`config.mk`:
```
export PLATFORM = ihp-sg13g2
export DESIGN_NAME = emu_host_sequencer_flat
export DESIGN_NICKNAME = d
export VERILOG_FILES = /design/src/rtl/emu_host_sequencer_if.sv /design/src/rtl/emu_host_sequencer.sv /design/src/flat_wrapper.sv
export SDC_FILE = /design/constraint.sdc
export NUM_CORES = 1
export LEC_CHECK = 0
export BUFFER_PORTS_ARGS = -buffer_cell sg13g2_buf_2
export CELL_PAD_IN_SITES_DETAIL_PLACEMENT = 1
export CELL_PAD_IN_SITES_GLOBAL_PLACEMENT = 2
export CORE_MARGIN = 30
export CORE_UTILIZATION = 39
export CTS_BUF_LIST = sg13g2_buf_2 sg13g2_buf_4 sg13g2_buf_8
export DETAILED_ROUTE_END_ITERATION = 16
export GPL_ROUTABILITY_DRIVEN = 0
export PLACE_DENSITY_LB_ADDON = 0.15
export SYNTH_ARGS = -nofsm -noshare
export SYNTH_HDL_FRONTEND = slang
export SYNTH_SLANG_ARGS = --single-unit
export TNS_END_PERCENT = 50
```
`constraint.sdc`:
```
create_clock -name i_clock -period 4.8 [get_ports i_clock]
set_clock_uncertainty 0.2 [all_clocks]
set_input_delay 0.72 -clock i_clock [delete_from_list [all_inputs] [get_ports i_clock]]
set_output_delay 0.72 -clock i_clock [all_outputs]
set_load 0.005 [all_outputs]
```
`src/rtl/emu_host_sequencer_if.sv`:
```
// Host wire endpoints plus the emulator core io_host channels for emu_host_sequencer.
// The sequencer takes the slave modport; the host/core environment takes master.
interface emu_host_sequencer_if #(
    parameter int DATA_W  = 16,
    parameter int STEP_W  = 16,
    parameter int PROC_W  = 3,
    parameter int DEPTH_W = 8
);
    logic [STEP_W-1:0]         cfg_host_steps;
    logic [PROC_W-1:0]         cfg_used_procs;
    logic [DEPTH_W-1:0]        cfg_insns_per_proc;
    logic                      start_toggle;
    logic                      insn_toggle;
    logic [DATA_W-1:0]         insn_bits_0;
    logic [DATA_W-1:0]         insn_bits_1;
    logic                      in_toggle;
    logic [DATA_W-1:0]         in_bits;
    logic                      out_toggle;
    logic                      insn_ack;
    logic                      in_ack;
    logic                      out_valid;
    logic [DATA_W-1:0]         out_bits;
    logic [1:0]                state;
    logic [PROC_W+DEPTH_W-1:0] insns_loaded;
    logic [STEP_W-1:0]         steps_done;
    logic                      err;
    logic                      core_insns_valid;
    logic                      core_insns_ready;
    logic [DATA_W-1:0]         core_insns_bits_0;
    logic [DATA_W-1:0]         core_insns_bits_1;
    logic                      core_io_i_valid;
    logic                      core_io_i_ready;
    logic [DATA_W-1:0]         core_io_i_bits;
    logic                      core_io_o_valid;
    logic                      core_io_o_ready;
    logic [DATA_W-1:0]         core_io_o_bits;

    modport slave (
        input  cfg_host_steps, cfg_used_procs, cfg_insns_per_proc,
        input  start_toggle, insn_toggle, insn_bits_0, insn_bits_1,
        input  in_toggle, in_bits, out_toggle,
        input  core_insns_ready, core_io_i_ready, core_io_o_valid, core_io_o_bits,
        output insn_ack, in_ack, out_valid, out_bits, state, insns_loaded, steps_done, err,
        output core_insns_valid, core_insns_bits_0, core_insns_bits_1,
        output core_io_i_valid, core_io_i_bits, core_io_o_ready
    );

    modport master (
        output cfg_host_steps, cfg_used_procs, cfg_insns_per_proc,
        output start_toggle, insn_toggle, insn_bits_0, insn_bits_1,
        output in_toggle, in_bits, out_toggle,
        output core_insns_ready, core_io_i_ready, core_io_o_valid, core_io_o_bits,
        input  insn_ack, in_ack, out_valid, out_bits, state, insns_loaded, steps_done, err,
        input  core_insns_valid, core_insns_bits_0, core_insns_bits_1,
        input  core_io_i_valid, core_io_i_bits, core_io_o_ready
    );
endinterface

```
`src/rtl/emu_host_sequencer.sv`:
```
// Turns host toggle bits into single valid/ready beats toward the emulator core and
// sequences a run.  state | meaning: IDLE | wait start; LOAD | forward insns; RUN | io traffic; DONE | run complete
module emu_host_sequencer #(
    parameter int DATA_W  = 16,
    parameter int STEP_W  = 16,
    parameter int PROC_W  = 3,
    parameter int DEPTH_W = 8
) (
    input  logic                 i_clock,
    input  logic                 i_reset,
    emu_host_sequencer_if.slave  bus
);
    localparam int CNT_W = PROC_W + DEPTH_W;

    typedef enum logic [1:0] {S_IDLE = 2'd0, S_LOAD = 2'd1, S_RUN = 2'd2, S_DONE = 2'd3} state_t;

    state_t              r_state;
    logic                r_start_seen, r_insn_seen, r_in_seen, r_out_seen;
    logic                r_insn_valid, r_insn_ack, r_in_valid, r_in_ack;
    logic [DATA_W-1:0]   r_insn_bits_0, r_insn_bits_1, r_in_bits;
    logic                r_out_valid;
    logic [DATA_W-1:0]   r_out_bits;
    logic [CNT_W-1:0]    r_expected, r_insns_loaded;
    logic [STEP_W-1:0]   r_steps, r_steps_done;
    logic                r_err;

    logic w_start_pend, w_insn_pend, w_in_pend, w_out_pend;
    logic w_start_ok, w_insn_hs, w_in_hs, w_out_ready, w_out_hs, w_err_set;
    logic [CNT_W-1:0]  w_loaded_nxt;
    logic [STEP_W-1:0] w_steps_nxt;

    assign w_start_pend = bus.start_toggle != r_start_seen;
    assign w_insn_pend  = bus.insn_toggle  != r_insn_seen;
    assign w_in_pend    = bus.in_toggle    != r_in_seen;
    assign w_out_pend   = bus.out_toggle   != r_out_seen;
    assign w_start_ok   = w_start_pend && (r_state == S_IDLE || r_state == S_DONE);
    assign w_insn_hs    = r_insn_valid && bus.core_insns_ready;
    assign w_in_hs      = r_in_valid && bus.core_io_i_ready;
    // Stop accepting io_o once the target is met so steps_done cannot pass it.
    assign w_out_ready  = (r_state == S_RUN) && !r_out_valid && (r_steps_done != r_steps);
    assign w_out_hs     = w_out_ready && bus.core_io_o_valid;
    assign w_loaded_nxt = r_insns_loaded + CNT_W'(1);
    assign w_steps_nxt  = r_steps_done + STEP_W'(1);
    assign w_err_set    = (w_start_pend && !w_start_ok)
                        || (w_insn_pend && (r_insn_valid || r_state != S_LOAD))
                        || (w_in_pend && (r_in_valid || r_state != S_RUN))
                        || (w_out_pend && !r_out_valid);

    always_ff @(posedge i_clock or posedge i_reset) begin
        if (i_reset) begin
            r_state        <= S_IDLE;
            r_start_seen   <= 1'b0;
            r_insn_seen    <= 1'b0;
            r_in_seen      <= 1'b0;
            r_out_seen     <= 1'b0;
            r_insn_valid   <= 1'b0;
            r_insn_ack     <= 1'b0;
            r_in_valid     <= 1'b0;
            r_in_ack       <= 1'b0;
            r_insn_bits_0  <= '0;
            r_insn_bits_1  <= '0;
            r_in_bits      <= '0;
            r_out_valid    <= 1'b0;
            r_out_bits     <= '0;
            r_expected     <= '0;
            r_insns_loaded <= '0;
            r_steps        <= '0;
            r_steps_done   <= '0;
            r_err          <= 1'b0;
        end else begin
            r_err <= (w_start_ok ? 1'b0 : r_err) | w_err_set;
            if (w_start_pend)
                r_start_seen <= bus.start_toggle;

            // A flip arriving while busy stays pending and is taken after the beat.
            if (w_insn_hs) begin
                r_insn_valid <= 1'b0;
                r_insn_ack   <= ~r_insn_ack;
            end else if (w_insn_pend && !r_insn_valid) begin
                r_insn_seen <= bus.insn_toggle;
                if (r_state == S_LOAD) begin
                    r_insn_valid  <= 1'b1;
                    r_insn_bits_0 <= bus.insn_bits_0;
                    r_insn_bits_1 <= bus.insn_bits_1;
                end else begin
                    r_insn_ack <= ~r_insn_ack;
                end
            end

            if (w_in_hs) begin
                r_in_valid <= 1'b0;
                r_in_ack   <= ~r_in_ack;
            end else if (w_in_pend && !r_in_valid) begin
                r_in_seen <= bus.in_toggle;
                if (r_state == S_RUN) begin
                    r_in_valid <= 1'b1;
                    r_in_bits  <= bus.in_bits;
                end else begin
                    r_in_ack <= ~r_in_ack;
                end
            end

            if (w_out_pend) begin
                r_out_seen  <= bus.out_toggle;
                r_out_valid <= 1'b0;
            end
            if (w_out_hs) begin
                r_out_valid  <= 1'b1;
                r_out_bits   <= bus.core_io_o_bits;
                r_steps_done <= w_steps_nxt;
            end

            if (w_start_ok) begin
                r_expected     <= CNT_W'(bus.cfg_used_procs) * CNT_W'(bus.cfg_insns_per_proc);
                r_steps        <= bus.cfg_host_steps;
                r_insns_loaded <= '0;
                r_steps_done   <= '0;
                r_out_valid    <= 1'b0;
                r_out_bits     <= '0;
                r_state        <= S_LOAD;
            end else begin
                case (r_state)
                    S_LOAD: begin
                        if (r_expected == '0) begin
                            r_state <= S_RUN;
                        end else if (w_insn_hs) begin
                            r_insns_loaded <= w_loaded_nxt;
                            if (w_loaded_nxt == r_expected)
                                r_state <= S_RUN;
                        end
                    end
                    S_RUN: begin
                        if (r_steps_done == r_steps || (w_out_hs && w_steps_nxt == r_steps))
                            r_state <= S_DONE;
                    end
                    default: ;
                endcase
            end
        end
    end

    assign bus.insn_ack          = r_insn_ack;
    assign bus.in_ack            = r_in_ack;
    assign bus.out_valid         = r_out_valid;
    assign bus.out_bits          = r_out_bits;
    assign bus.state             = r_state;
    assign bus.insns_loaded      = r_insns_loaded;
    assign bus.steps_done        = r_steps_done;
    assign bus.err               = r_err;
    assign bus.core_insns_valid  = r_insn_valid;
    assign bus.core_insns_bits_0 = r_insn_bits_0;
    assign bus.core_insns_bits_1 = r_insn_bits_1;
    assign bus.core_io_i_valid   = r_in_valid;
    assign bus.core_io_i_bits    = r_in_bits;
    assign bus.core_io_o_ready   = w_out_ready;
endmodule

```
`src/flat_wrapper.sv`:
```
// flat-port wrapper written by rule: the top's interface ports become plain ports
module emu_host_sequencer_flat 
#(
    parameter int DATA_W  = 16,
    parameter int STEP_W  = 16,
    parameter int PROC_W  = 3,
    parameter int DEPTH_W = 8
)
  (i_clock, i_reset, bus_cfg_host_steps, bus_cfg_used_procs, bus_cfg_insns_per_proc, bus_start_toggle, bus_insn_toggle, bus_insn_bits_0, bus_insn_bits_1, bus_in_toggle, bus_in_bits, bus_out_toggle, bus_core_insns_ready, bus_core_io_i_ready, bus_core_io_o_valid, bus_core_io_o_bits, bus_insn_ack, bus_in_ack, bus_out_valid, bus_out_bits, bus_state, bus_insns_loaded, bus_steps_done, bus_err, bus_core_insns_valid, bus_core_insns_bits_0, bus_core_insns_bits_1, bus_core_io_i_valid, bus_core_io_i_bits, bus_core_io_o_ready);
  emu_host_sequencer_if #(.DATA_W(DATA_W), .STEP_W(STEP_W), .PROC_W(PROC_W), .DEPTH_W(DEPTH_W)) bus_i ();
  input  logic i_clock;
  input  logic i_reset;
  input wire logic [$bits(bus_i.cfg_host_steps)-1:0] bus_cfg_host_steps;
  input wire logic [$bits(bus_i.cfg_used_procs)-1:0] bus_cfg_used_procs;
  input wire logic [$bits(bus_i.cfg_insns_per_proc)-1:0] bus_cfg_insns_per_proc;
  input wire logic [$bits(bus_i.start_toggle)-1:0] bus_start_toggle;
  input wire logic [$bits(bus_i.insn_toggle)-1:0] bus_insn_toggle;
  input wire logic [$bits(bus_i.insn_bits_0)-1:0] bus_insn_bits_0;
  input wire logic [$bits(bus_i.insn_bits_1)-1:0] bus_insn_bits_1;
  input wire logic [$bits(bus_i.in_toggle)-1:0] bus_in_toggle;
  input wire logic [$bits(bus_i.in_bits)-1:0] bus_in_bits;
  input wire logic [$bits(bus_i.out_toggle)-1:0] bus_out_toggle;
  input wire logic [$bits(bus_i.core_insns_ready)-1:0] bus_core_insns_ready;
  input wire logic [$bits(bus_i.core_io_i_ready)-1:0] bus_core_io_i_ready;
  input wire logic [$bits(bus_i.core_io_o_valid)-1:0] bus_core_io_o_valid;
  input wire logic [$bits(bus_i.core_io_o_bits)-1:0] bus_core_io_o_bits;
  output wire logic [$bits(bus_i.insn_ack)-1:0] bus_insn_ack;
  output wire logic [$bits(bus_i.in_ack)-1:0] bus_in_ack;
  output wire logic [$bits(bus_i.out_valid)-1:0] bus_out_valid;
  output wire logic [$bits(bus_i.out_bits)-1:0] bus_out_bits;
  output wire logic [$bits(bus_i.state)-1:0] bus_state;
  output wire logic [$bits(bus_i.insns_loaded)-1:0] bus_insns_loaded;
  output wire logic [$bits(bus_i.steps_done)-1:0] bus_steps_done;
  output wire logic [$bits(bus_i.err)-1:0] bus_err;
  output wire logic [$bits(bus_i.core_insns_valid)-1:0] bus_core_insns_valid;
  output wire logic [$bits(bus_i.core_insns_bits_0)-1:0] bus_core_insns_bits_0;
  output wire logic [$bits(bus_i.core_insns_bits_1)-1:0] bus_core_insns_bits_1;
  output wire logic [$bits(bus_i.core_io_i_valid)-1:0] bus_core_io_i_valid;
  output wire logic [$bits(bus_i.core_io_i_bits)-1:0] bus_core_io_i_bits;
  output wire logic [$bits(bus_i.core_io_o_ready)-1:0] bus_core_io_o_ready;
  assign bus_i.cfg_host_steps = bus_cfg_host_steps;
  assign bus_i.cfg_used_procs = bus_cfg_used_procs;
  assign bus_i.cfg_insns_per_proc = bus_cfg_insns_per_proc;
  assign bus_i.start_toggle = bus_start_toggle;
  assign bus_i.insn_toggle = bus_insn_toggle;
  assign bus_i.insn_bits_0 = bus_insn_bits_0;
  assign bus_i.insn_bits_1 = bus_insn_bits_1;
  assign bus_i.in_toggle = bus_in_toggle;
  assign bus_i.in_bits = bus_in_bits;
  assign bus_i.out_toggle = bus_out_toggle;
  assign bus_i.core_insns_ready = bus_core_insns_ready;
  assign bus_i.core_io_i_ready = bus_core_io_i_ready;
  assign bus_i.core_io_o_valid = bus_core_io_o_valid;
  assign bus_i.core_io_o_bits = bus_core_io_o_bits;
  assign bus_insn_ack = bus_i.insn_ack;
  assign bus_in_ack = bus_i.in_ack;
  assign bus_out_valid = bus_i.out_valid;
  assign bus_out_bits = bus_i.out_bits;
  assign bus_state = bus_i.state;
  assign bus_insns_loaded = bus_i.insns_loaded;
  assign bus_steps_done = bus_i.steps_done;
  assign bus_err = bus_i.err;
  assign bus_core_insns_valid = bus_i.core_insns_valid;
  assign bus_core_insns_bits_0 = bus_i.core_insns_bits_0;
  assign bus_core_insns_bits_1 = bus_i.core_insns_bits_1;
  assign bus_core_io_i_valid = bus_i.core_io_i_valid;
  assign bus_core_io_i_bits = bus_i.core_io_i_bits;
  assign bus_core_io_o_ready = bus_i.core_io_o_ready;
  emu_host_sequencer #(.DATA_W(DATA_W), .STEP_W(STEP_W), .PROC_W(PROC_W), .DEPTH_W(DEPTH_W)) u_core (.i_clock(i_clock), .i_reset(i_reset), .bus(bus_i));
endmodule
```
==> results.toml, run 1 <==
[run_status]
outcome = "finished with violations"
violations = "fanout limit"

[routing]
first_pass_iters = 4
vias_per_cell = 5.994
drc = 0
drtIter0Drc = 209
wirelength_um = 32260
routedWlPerCell_um = 32.88
vias = 5880
ant_nets = 0

[power_and_ir_drop]
total_power_w = 0.004513
powerDensity_nw_per_um2 = 289.3
ir_drop_v = 0.003670
p_leak_nw = 1032

[synth]
netlist_instances = 728
synth_top_area_cell = "dfrbpq_1"
synth_top_area_share_pct = 50.01
synthFlopType = "dfrbpq_1"
ys_top_cells_by_count = "dfrbpq_1, nand2_1, o21ai_1"
syn_nets = 828
synth.distinct_cells = 30
synth.avg_cell_area_um2 = 17.49
ys_seq_elements = 130
ys_warn_count = 1
yosysSeqAreaShare_pct = 50.01
synth_most_common_cell = "dfrbpq_1"
syn_area_um2 = 12740
synth_area_leaders = "dfrbpq_1, mux2_1, xnor2_1"

[finish]
syn2layout_area_growth_pct = 22.48
diodes = 0
postLayoutCellArea_um2 = 15600
instances_no_fill = 981
final_nets = 1081
drive_gt1_share_pct = 25.59

[setup_path]
r2r_slack_ps = 2650
cp.required_ps = 3880
crit_path_start_kind = "register"
critPathCaptureType = "output port"
cp.arrival_ps = 1500
path_max_fanout = 5
critPathKind = "register to output port"

[global_routing]
grt_pass1_wl_um = 47970
grt_pass1_vias = 6435
grt_overflow = 0
grt_max_degree = 17
grt_use_total_pct = 7.275
antenna_found_initial = 0

[timing]
fanout_violations = 1
hold_slack_ps = 83.73
post-route-min-period_ps = 2421
hold_violations = 0
final.period_utilization_pct = 50.44
tightest_slew_ps = 369.0
setup_viol = 0
drv_slew = 0
fin_setup_tns_ps = 0
max_freq_ghz = 0.4130
rsz0062_at_grt = "no"
relSlewSlack_pct = 85.28

[clock_tree]
h-tree-depth = 5
cts_setup_buffers = 0
clkLatencyLatePin_ps = 300
cts_sinks = 130
clock-root-buffer = "buf_8"
clockBufferDepth = 3
cts_resized = 0
cts_tree = "done"
ctsHoldBuffers = 0
clk_pin_slew_ps = 20
numCtsBuffers = 49

[floorplanning]
num_rows = 47
taps = 0
dieArea_um2 = 57940
die_w_um = 240.7
fp.dieH_um = 240.7
start_util_pct = 39.82
io_pins = 200
core_area_um2 = 31980

[placement]
hpwl_um = 26380
place_inst = 930
port_buffers = 199
placed_area_um2 = 14430

[min_path]
hp-class = "register to register"

[job]
cap_violations = 0
routing by layer:
metal | GRT usage, % | routed length (um)
Metal5 | 0 | 0
Metal4 | 0 | 142
Metal3 | 11.31 | 13890
Metal2 | 18.56 | 18220
worst max-delay path: stages (launching register included):
cell and delay (ps):
dfrbpq_1 240, xnor2_1 240, nand4_1 150, nor4_1 210, a21oi_1 170, and2_1 110, buf_2 80
state kept, by name, summed over array words and instances (netlist names), 2 cells and up:
name	count
u_core.bus.core_io_i_bits	16
u_core.bus.core_insns_bits_0	16
u_core.r_expected	11
u_core.r_steps	16
u_core.bus.state	2
u_core.bus.steps_done	16
u_core.bus.core_insns_bits_1	16
u_core.bus.out_bits	16
u_core.bus.insns_loaded	11
through the flow:
stage          utilization [%]  worst slack (ps)
2_1_floorplan                -              1450
3_3_place_gp             45.13              2271
3_5_place_dp             45.13              2242
4_1_cts                  48.78              2351
5_1_grt                  48.78              2264
6_report                 48.78              2379
final timing paths:
path,start,end,depth (start not counted)
min in group asynchronous,i_reset,u_core.bus.core_io_i_valid,2
hold reg to reg,u_core.bus.insn_ack,u_core.bus.insn_ack,1
hold / removal,u_core.bus.insn_ack,u_core.bus.insn_ack,1
setup reg to reg,u_core.bus.steps_done[14],u_core.bus.out_bits[11],9
max in group asynchronous,i_reset,u_core.bus.core_insns_bits_1[1],6
setup / recovery,u_core.bus.steps_done[14],bus_core_io_o_ready,6
kinds of logic (layout without fill, tap and decap cells):
| logic type | after synthesis | count (layout) | synth area share (%) |
|---|---|---|---|
| DFF | 130 | 130 | 50.01 |
| xor gates and xnor gates | 75 | 75 | 8.548 |
| buffers and inverters | 75 | 328 | 5.015 |
| muxes | 68 | 68 | 9.688 |
| AOI/OAI and AO/OA | 116 | 116 | 8.788 |
| and+or+nand+nor | 264 | 264 | 17.95 |
cell type report:
class	instances	area [um2]
flip-flops and latches	130	6369
inverters	20	108.9
multi-input cells	523	5728
clock inverters	2	10.89
fillers	2173	16380
repair buffers	257	2226
clock buffers	49	1156
cells in the final DEF (no fill, tap or decap), drive strengths merged, types with 6 or more instances in the layout:
master  netlist  routed
buf          55     306
dfrbpq      130     130
nand2        95      95
o21ai        71      71
mux2         68      68
xnor2        49      49
nor2         40      40
xor2         26      26
nand2b       26      26
a21oi        23      23
inv          20      22
nor3         20      20
nand3        17      17
and2         13      13
nand4        12      12
a21o         11      11
a22oi         9       9
and3          8       8
or2           8       8
nor4          7       7
nor2b         6       6
report_power, final:
part | internal (W) | switching [W] | total, W
combinational | 0.000604 | 0.000547 | 0.00115
clock | 0.000746 | 0.000358 | 0.00111
sequential | 0.00206 | 0.000194 | 0.00226
Note: power is estimated with default switching activity, not from simulation.
==> run 2, diff against run 1 <==
Settings changed: CORE_UTILIZATION 39 to 33.
Clock period 4.8 ns to 2.1 ns, I/O delays scaled along.
==> run 2 against run 1 <==
The flow still finishes with violations (fanout limit). Critical endpoint is now u_core.bus.state[0]. Sequential cell count did not move. Sequential power grew 130%. Clock-buffer cell count unchanged. Setup slack got worse by 2300 ps. Highest routed layer is now Metal5. Die area rose by 14%. Final area is 10% higher.
==> results.toml, run 2 (synthesized netlist as in run 1, its figures left out) <==
[finish]
drive_gt1_share_pct = 24.45
multiInputGateArea_um2 = 5746
diodes = 0
fillCellCount = 2527
final_cell_mix = "buf_2, dfrbpq_1, nand2_1"
seqCellArea_um2 = 6369
final_nets = 1184
layout_commonest_cell = "buf_2"
syn2layout_area_growth_pct = 34.69

[placement]
hpwl_um = 27740
dpl_worst_slack_ps = 40.91
port_buffers = 199

[timing]
setup_viol = 0
rsz0062_at_grt = "no"
final.period_utilization_pct = 95.05
setup_ws_ps = 104.0
fanout_violations = 1
post-route-min-period_ps = 1996
drv_slew = 0
fin_setup_tns_ps = 0
hold_violations = 0
max_freq_ghz = 0.5010
tightest_slew_ps = 305.3
relSlewSlack_pct = 87.82
hold_slack_ps = 24.53

[setup_path]
reg2reg_from = "u_core.bus.steps_done[3]"
reg2reg_depth = 9
cp.arrival_ps = 1970
crit_path_cell_trace = "and4_2 -> and4_2 -> and3_1 -> xnor2_1 -> a21o_1 -> a22oi_1 -> nor4_2 -> a21oi_1 -> mux2_1"
timing.rr.end = "u_core.bus.state[0]"
crit_path_frequent_cell = "and4_2"
worst_path_largest_cell_delay_ps = 250
r2r_slack_ps = 100
critPathCaptureType = "register"
path_max_fanout = 7
cp_slowest_cell = "and4_2"
crit_path_start_kind = "register"
critPathKind = "register to register"
cp.required_ps = 2080

[power_and_ir_drop]
total_power_w = 0.01051
p_leak_nw = 1326
powerDensity_nw_per_um2 = 612.8
ir_drop_v = 0.01789

[floorplanning]
die_w_um = 256.4
start_util_pct = 33.73
dieArea_um2 = 65760
taps = 0
core_area_um2 = 37750
io_pins = 200
num_rows = 51
fp.dieH_um = 256.4

[clock_tree]
numCtsBuffers = 49
clock-root-buffer = "buf_8"
h-tree-depth = 5
clkLatencyLatePin_ps = 300
cts_tree = "done"
clockBufferDepth = 3
clk_pin_slew_ps = 20
cts_sinks = 130

[routing]
vias_per_cell = 5.851
wirelength_um = 35290
metal3RoutedLength_um = 15370
routedWlPerCell_um = 32.55
first_pass_iters = 4
drtIter0Drc = 310
routed.top_layer = "Metal5"
vias = 6342
ant_nets = 0
wl_metal4_um = 202
drt-metal2-wl_um = 19690
drc = 0

[min_path]
whs_path_depth = 2
hp-class = "primary input to register"
hold_path.startpoint = "bus_insn_bits_1[6]"
whs_endpoint = "u_core.bus.core_insns_bits_1[6]"

[global_routing]
antenna_found_initial = 0
grt_pass1_wl_um = 51800
grt_pass1_vias = 6958
grt_max_degree = 17
grt_use_total_pct = 6.913
grt_overflow = 0

[run_status]
outcome = "finished with violations"
violations = "fanout limit"

[job]
cap_violations = 0
==> run 2: cell types whose count changed in the layout (fill, tap and decap cells not counted), moves of 4 or more <==
| cell | previous run | this run |
|---|---|---|
| buf_2 | 199 | 203 |
| dlygate4sd3_1 | 0 | 81 |
| buf_4 | 0 | 4 |
| buf_1 | 58 | 71 |
==> run 2: how the worst max path moves through the flow <==
stage,start,end,slack (ps),cells past startpoint
after global routing,u_core.bus.steps_done[3],u_core.bus.state[0],10,9
after global placement,u_core.bus.steps_done[2],u_core.bus.out_bits[1],110,11
after CTS,u_core.bus.steps_done[1],u_core.bus.out_bits[1],30,10
after floorplan,u_core.bus.steps_done[1],u_core.bus.state[0],230,12
after detailed placement,u_core.bus.steps_done[1],u_core.bus.out_bits[1],40,10
final,u_core.bus.steps_done[3],u_core.bus.state[0],100,9
==> run 2: cell type report <==
cell class                 instances  area share [%]
inverter                          20          0.6452
timing repair buffer             360           21.93
clock buffer                      49           6.738
clock inverter                     2         0.06347
multi-input combinational        523           33.50
sequential                       130           37.13
==> run 2: timing repair <==
action	in CTS	in global routing
setup buffers	0	1
endpoints found under the hold margin	71	10
resized for setup	0	5
hold buffers	71	10
endpoints found under the setup margin	0	19
==> run 2: through the flow <==
stage / cell area (um2) / std cells / util [%]
after CTS: 16960 / 1073 / 44.93
after global placement: 14640 / 951 / 38.77
after detailed placement: 14640 / 951 / 38.77
after floorplan: 12740 / 728 / -
after global routing: 17150 / 1084 / 45.43
final: 17150 / 1084 / 45.43
==> run 2: critical path, delay by kind of cell (launching register included) <==
family / cells / cell delay (ps)
and+or+nand+nor: 4 / 860
AOI/OAI and AO/OA: 3 / 310
DFF: 1 / 240
muxes: 1 / 150
xor gates and xnor gates: 1 / 120
==> run 2: metal layers <==
| metal | track usage [%] | vias to the layer above |
|---|---|---|
| Metal4 | 0 | 8 |
| Metal5 | 0 | - |
| Metal3 | 11.09 | 68 |
| Metal2 | 17.18 | 2987 |
| Metal1 | - | 3279 |
==> run 2: where the power goes <==
| group | total, W | switching (W) | internal [W] |
|---|---|---|---|
| Sequential | 0.00517 | 0.000454 | 0.00471 |
| Clock | 0.00254 | 0.000829 | 0.00171 |
| Combinational | 0.00281 | 0.00131 | 0.00150 |
| Total | 0.0105 | 0.00259 | 0.00792 |
==> run 3, diff against run 2 <==
Settings changed: ABC_AREA set to 1, CORE_MARGIN 30 to unset, CORE_UTILIZATION 33 to 32.
==> run 3 against run 2 <==
The run still ends with fanout limit unresolved. Clock-buffer cell count unchanged. Critical endpoint is now u_core.bus.state[1]. Sequential power down 2%. Synthesized area down 8.2%. Setup slack better by 10 ps.
==> results.toml, run 3 <==
[finish]
diodes = 0
drive_gt1_share_pct = 26.41
final_nets = 1149
syn2layout_area_growth_pct = 40.62
utilization_pct = 45.64
instances_no_fill = 1049
layout_commonest_cell = "buf_2"
final_cell_mix = "buf_2, dfrbpq_1, nand2_1"

[run_status]
outcome = "finished with violations"
violations = "fanout limit"

[setup_path]
cp.arrival_ps = 1970
timing.rr.end = "u_core.bus.state[1]"
critPathKind = "register to register"
reg2reg_depth = 15
cp.required_ps = 2080
r2r_slack_ps = 110
critPathCaptureType = "register"
path_max_fanout = 5
crit_path_start_kind = "register"
reg2reg_from = "u_core.bus.steps_done[1]"

[routing]
ant_nets = 0
drtIter0Drc = 227
wirelength_um = 29840
first_pass_iters = 4
routedWlPerCell_um = 28.44
vias_per_cell = 5.448
vias = 5715
drc = 0

[synth]
netlist_instances = 659
synth.avg_cell_area_um2 = 17.74
synth_area_leaders = "dfrbpq_1, mux2_1, nand2_1"
syn_area_um2 = 11690
synth.distinct_cells = 29
ys_top_cells_by_count = "dfrbpq_1, nand2_1, inv_1"
ys_seq_elements = 130
synth_most_common_cell = "dfrbpq_1"
synth_top_area_cell = "dfrbpq_1"
yosysSeqAreaShare_pct = 54.48
ys_warn_count = 1
syn_nets = 759
synthFlopType = "dfrbpq_1"
synth_top_area_share_pct = 54.48

[clock_tree]
clock-root-buffer = "buf_8"
cts_tree = "done"
numCtsBuffers = 49
clkLatencyLatePin_ps = 300
clk_pin_slew_ps = 30
h-tree-depth = 5
clockBufferDepth = 3
cts_sinks = 130

[global_routing]
grt_use_total_pct = 7.511
top_usage_layer = "Metal2"
grt_pass1_wl_um = 44290
antenna_found_initial = 0
grt_use_metal4_pct = 0
use_metal2_pct = 17.84
grt_max_degree = 17
grt_overflow = 0
grt_pass1_vias = 6312
grt.metal3_usage_pct = 12.70

[timing]
setup_viol = 0
setup_ws_ps = 114.1
relSlewSlack_pct = 88.24
tightest_slew_ps = 294.8
max_freq_ghz = 0.5035
drv_slew = 0
final.period_utilization_pct = 94.57
rsz0062_at_grt = "yes"
hold_violations = 0
fanout_violations = 1
post-route-min-period_ps = 1986

[power_and_ir_drop]
powerDensity_nw_per_um2 = 619.6
ir_drop_v = 0.007193
p_leak_nw = 1255

[floorplanning]
taps = 0
start_util_pct = 32.46
fp.dieH_um = 226.1
dieArea_um2 = 51130
core_area_um2 = 36020
die_w_um = 226.1
io_pins = 200
num_rows = 50

[placement]
place_inst = 897
dpl_worst_slack_ps = 22.25
hpwl_um = 22470
port_buffers = 199

[min_path]
whs_path_depth = 2
whs_endpoint = "u_core.r_steps[9]"
hp-class = "primary input to register"
hold_path.startpoint = "bus_cfg_host_steps[9]"

[job]
cap_violations = 0
run 3: cell count changes after synthesis, moves of 8 or more:
cell / previous run / this run
inv_1: 20 / 68
o21ai_1: 71 / 45
buf_1: 37 / 21
nand2_1: 95 / 109
nand2b_1: 26 / 12
and2_1: 13 / 2
a21o_1: 11 / 1
buf_2: 10 / 2
or2_1: 8 / 0
run 3: how the worst max path moves through the flow:
stage / startpoint / endpoint / slack (ps) / cells past startpoint
after detailed placement: u_core.bus.steps_done[1] / u_core.bus.state[1] / 20 / 15
after floorplan: bus_cfg_used_procs[1] / u_core.r_expected[9] / 200 / 20
final: u_core.bus.steps_done[1] / u_core.bus.state[1] / 110 / 15
after global routing: u_core.bus.steps_done[1] / u_core.bus.state[0] / -30 / 15
after global placement: u_core.bus.insns_loaded[2] / u_core.bus.state[1] / 80 / 15
after CTS: u_core.bus.insns_loaded[2] / u_core.bus.state[0] / 20 / 14
run 3: where the power goes:
part           internal (W)  switching, W
combinational       0.00137       0.00122
clock               0.00171      0.000828
sequential          0.00467      0.000385
run 3: cell families after synthesis:
group | count (synthesis) | synth area share, %
AOI/OAI and AO/OA | 79 | 6.378
xor gates and xnor gates | 68 | 8.443
buffers and inverters | 93 | 5.029
DFF | 130 | 54.48
muxes | 65 | 10.09
and+or+nand+nor | 224 | 15.58
run 3: final cells by class:
class	count	area (um2)
Clock buffer	49	1156
Clock inverter	2	10.89
Fill cell	2438	19580
Inverter	68	373.8
Multi-Input combinational cell	436	4779
Sequential cell	130	6374
Timing Repair Buffer	364	3745
run 3: timing repair:
item	4_1_cts	5_1_grt
hold buffers	65	16
setup buffers	0	20
hold endpoints to repair	65	16
setup endpoints to repair	0	19
gates resized for setup	0	15
run 3: routing by layer:
layer | wire length, um | share of wire (%)
Metal2 | 15890 | 53
Metal3 | 13840 | 46
Metal4 | 105 | 0.35
Metal5 | 0 | 0
run 3: worst max-delay path, cell delays in order (launching register included):
cell	delay, ps
dfrbpq_2	210
nand2_2	70
nor4_2	160
nand4_1	210
nor2_2	110
nand2_2	80
nor2b_2	80
nand2_2	100
nor3_2	170
nand3_1	120
a22oi_1	110
nand2_2	80
nand2_2	50
nand2_2	50
nand2_1	40
nand2_1	40
run 3: through the flow:
step                      TNS, ps  area, um2  power [W]  hold WS (ps)
after floorplan                 0      11690   0.006440         63.55
after global placement          0      13750   0.007498         72.27
after detailed placement        0      13750   0.007547         72.33
after CTS                       0      15980    0.01020       0.01255
after global routing       -56.83      16440    0.01073        -1.314
final                           0      16440    0.01019         23.91
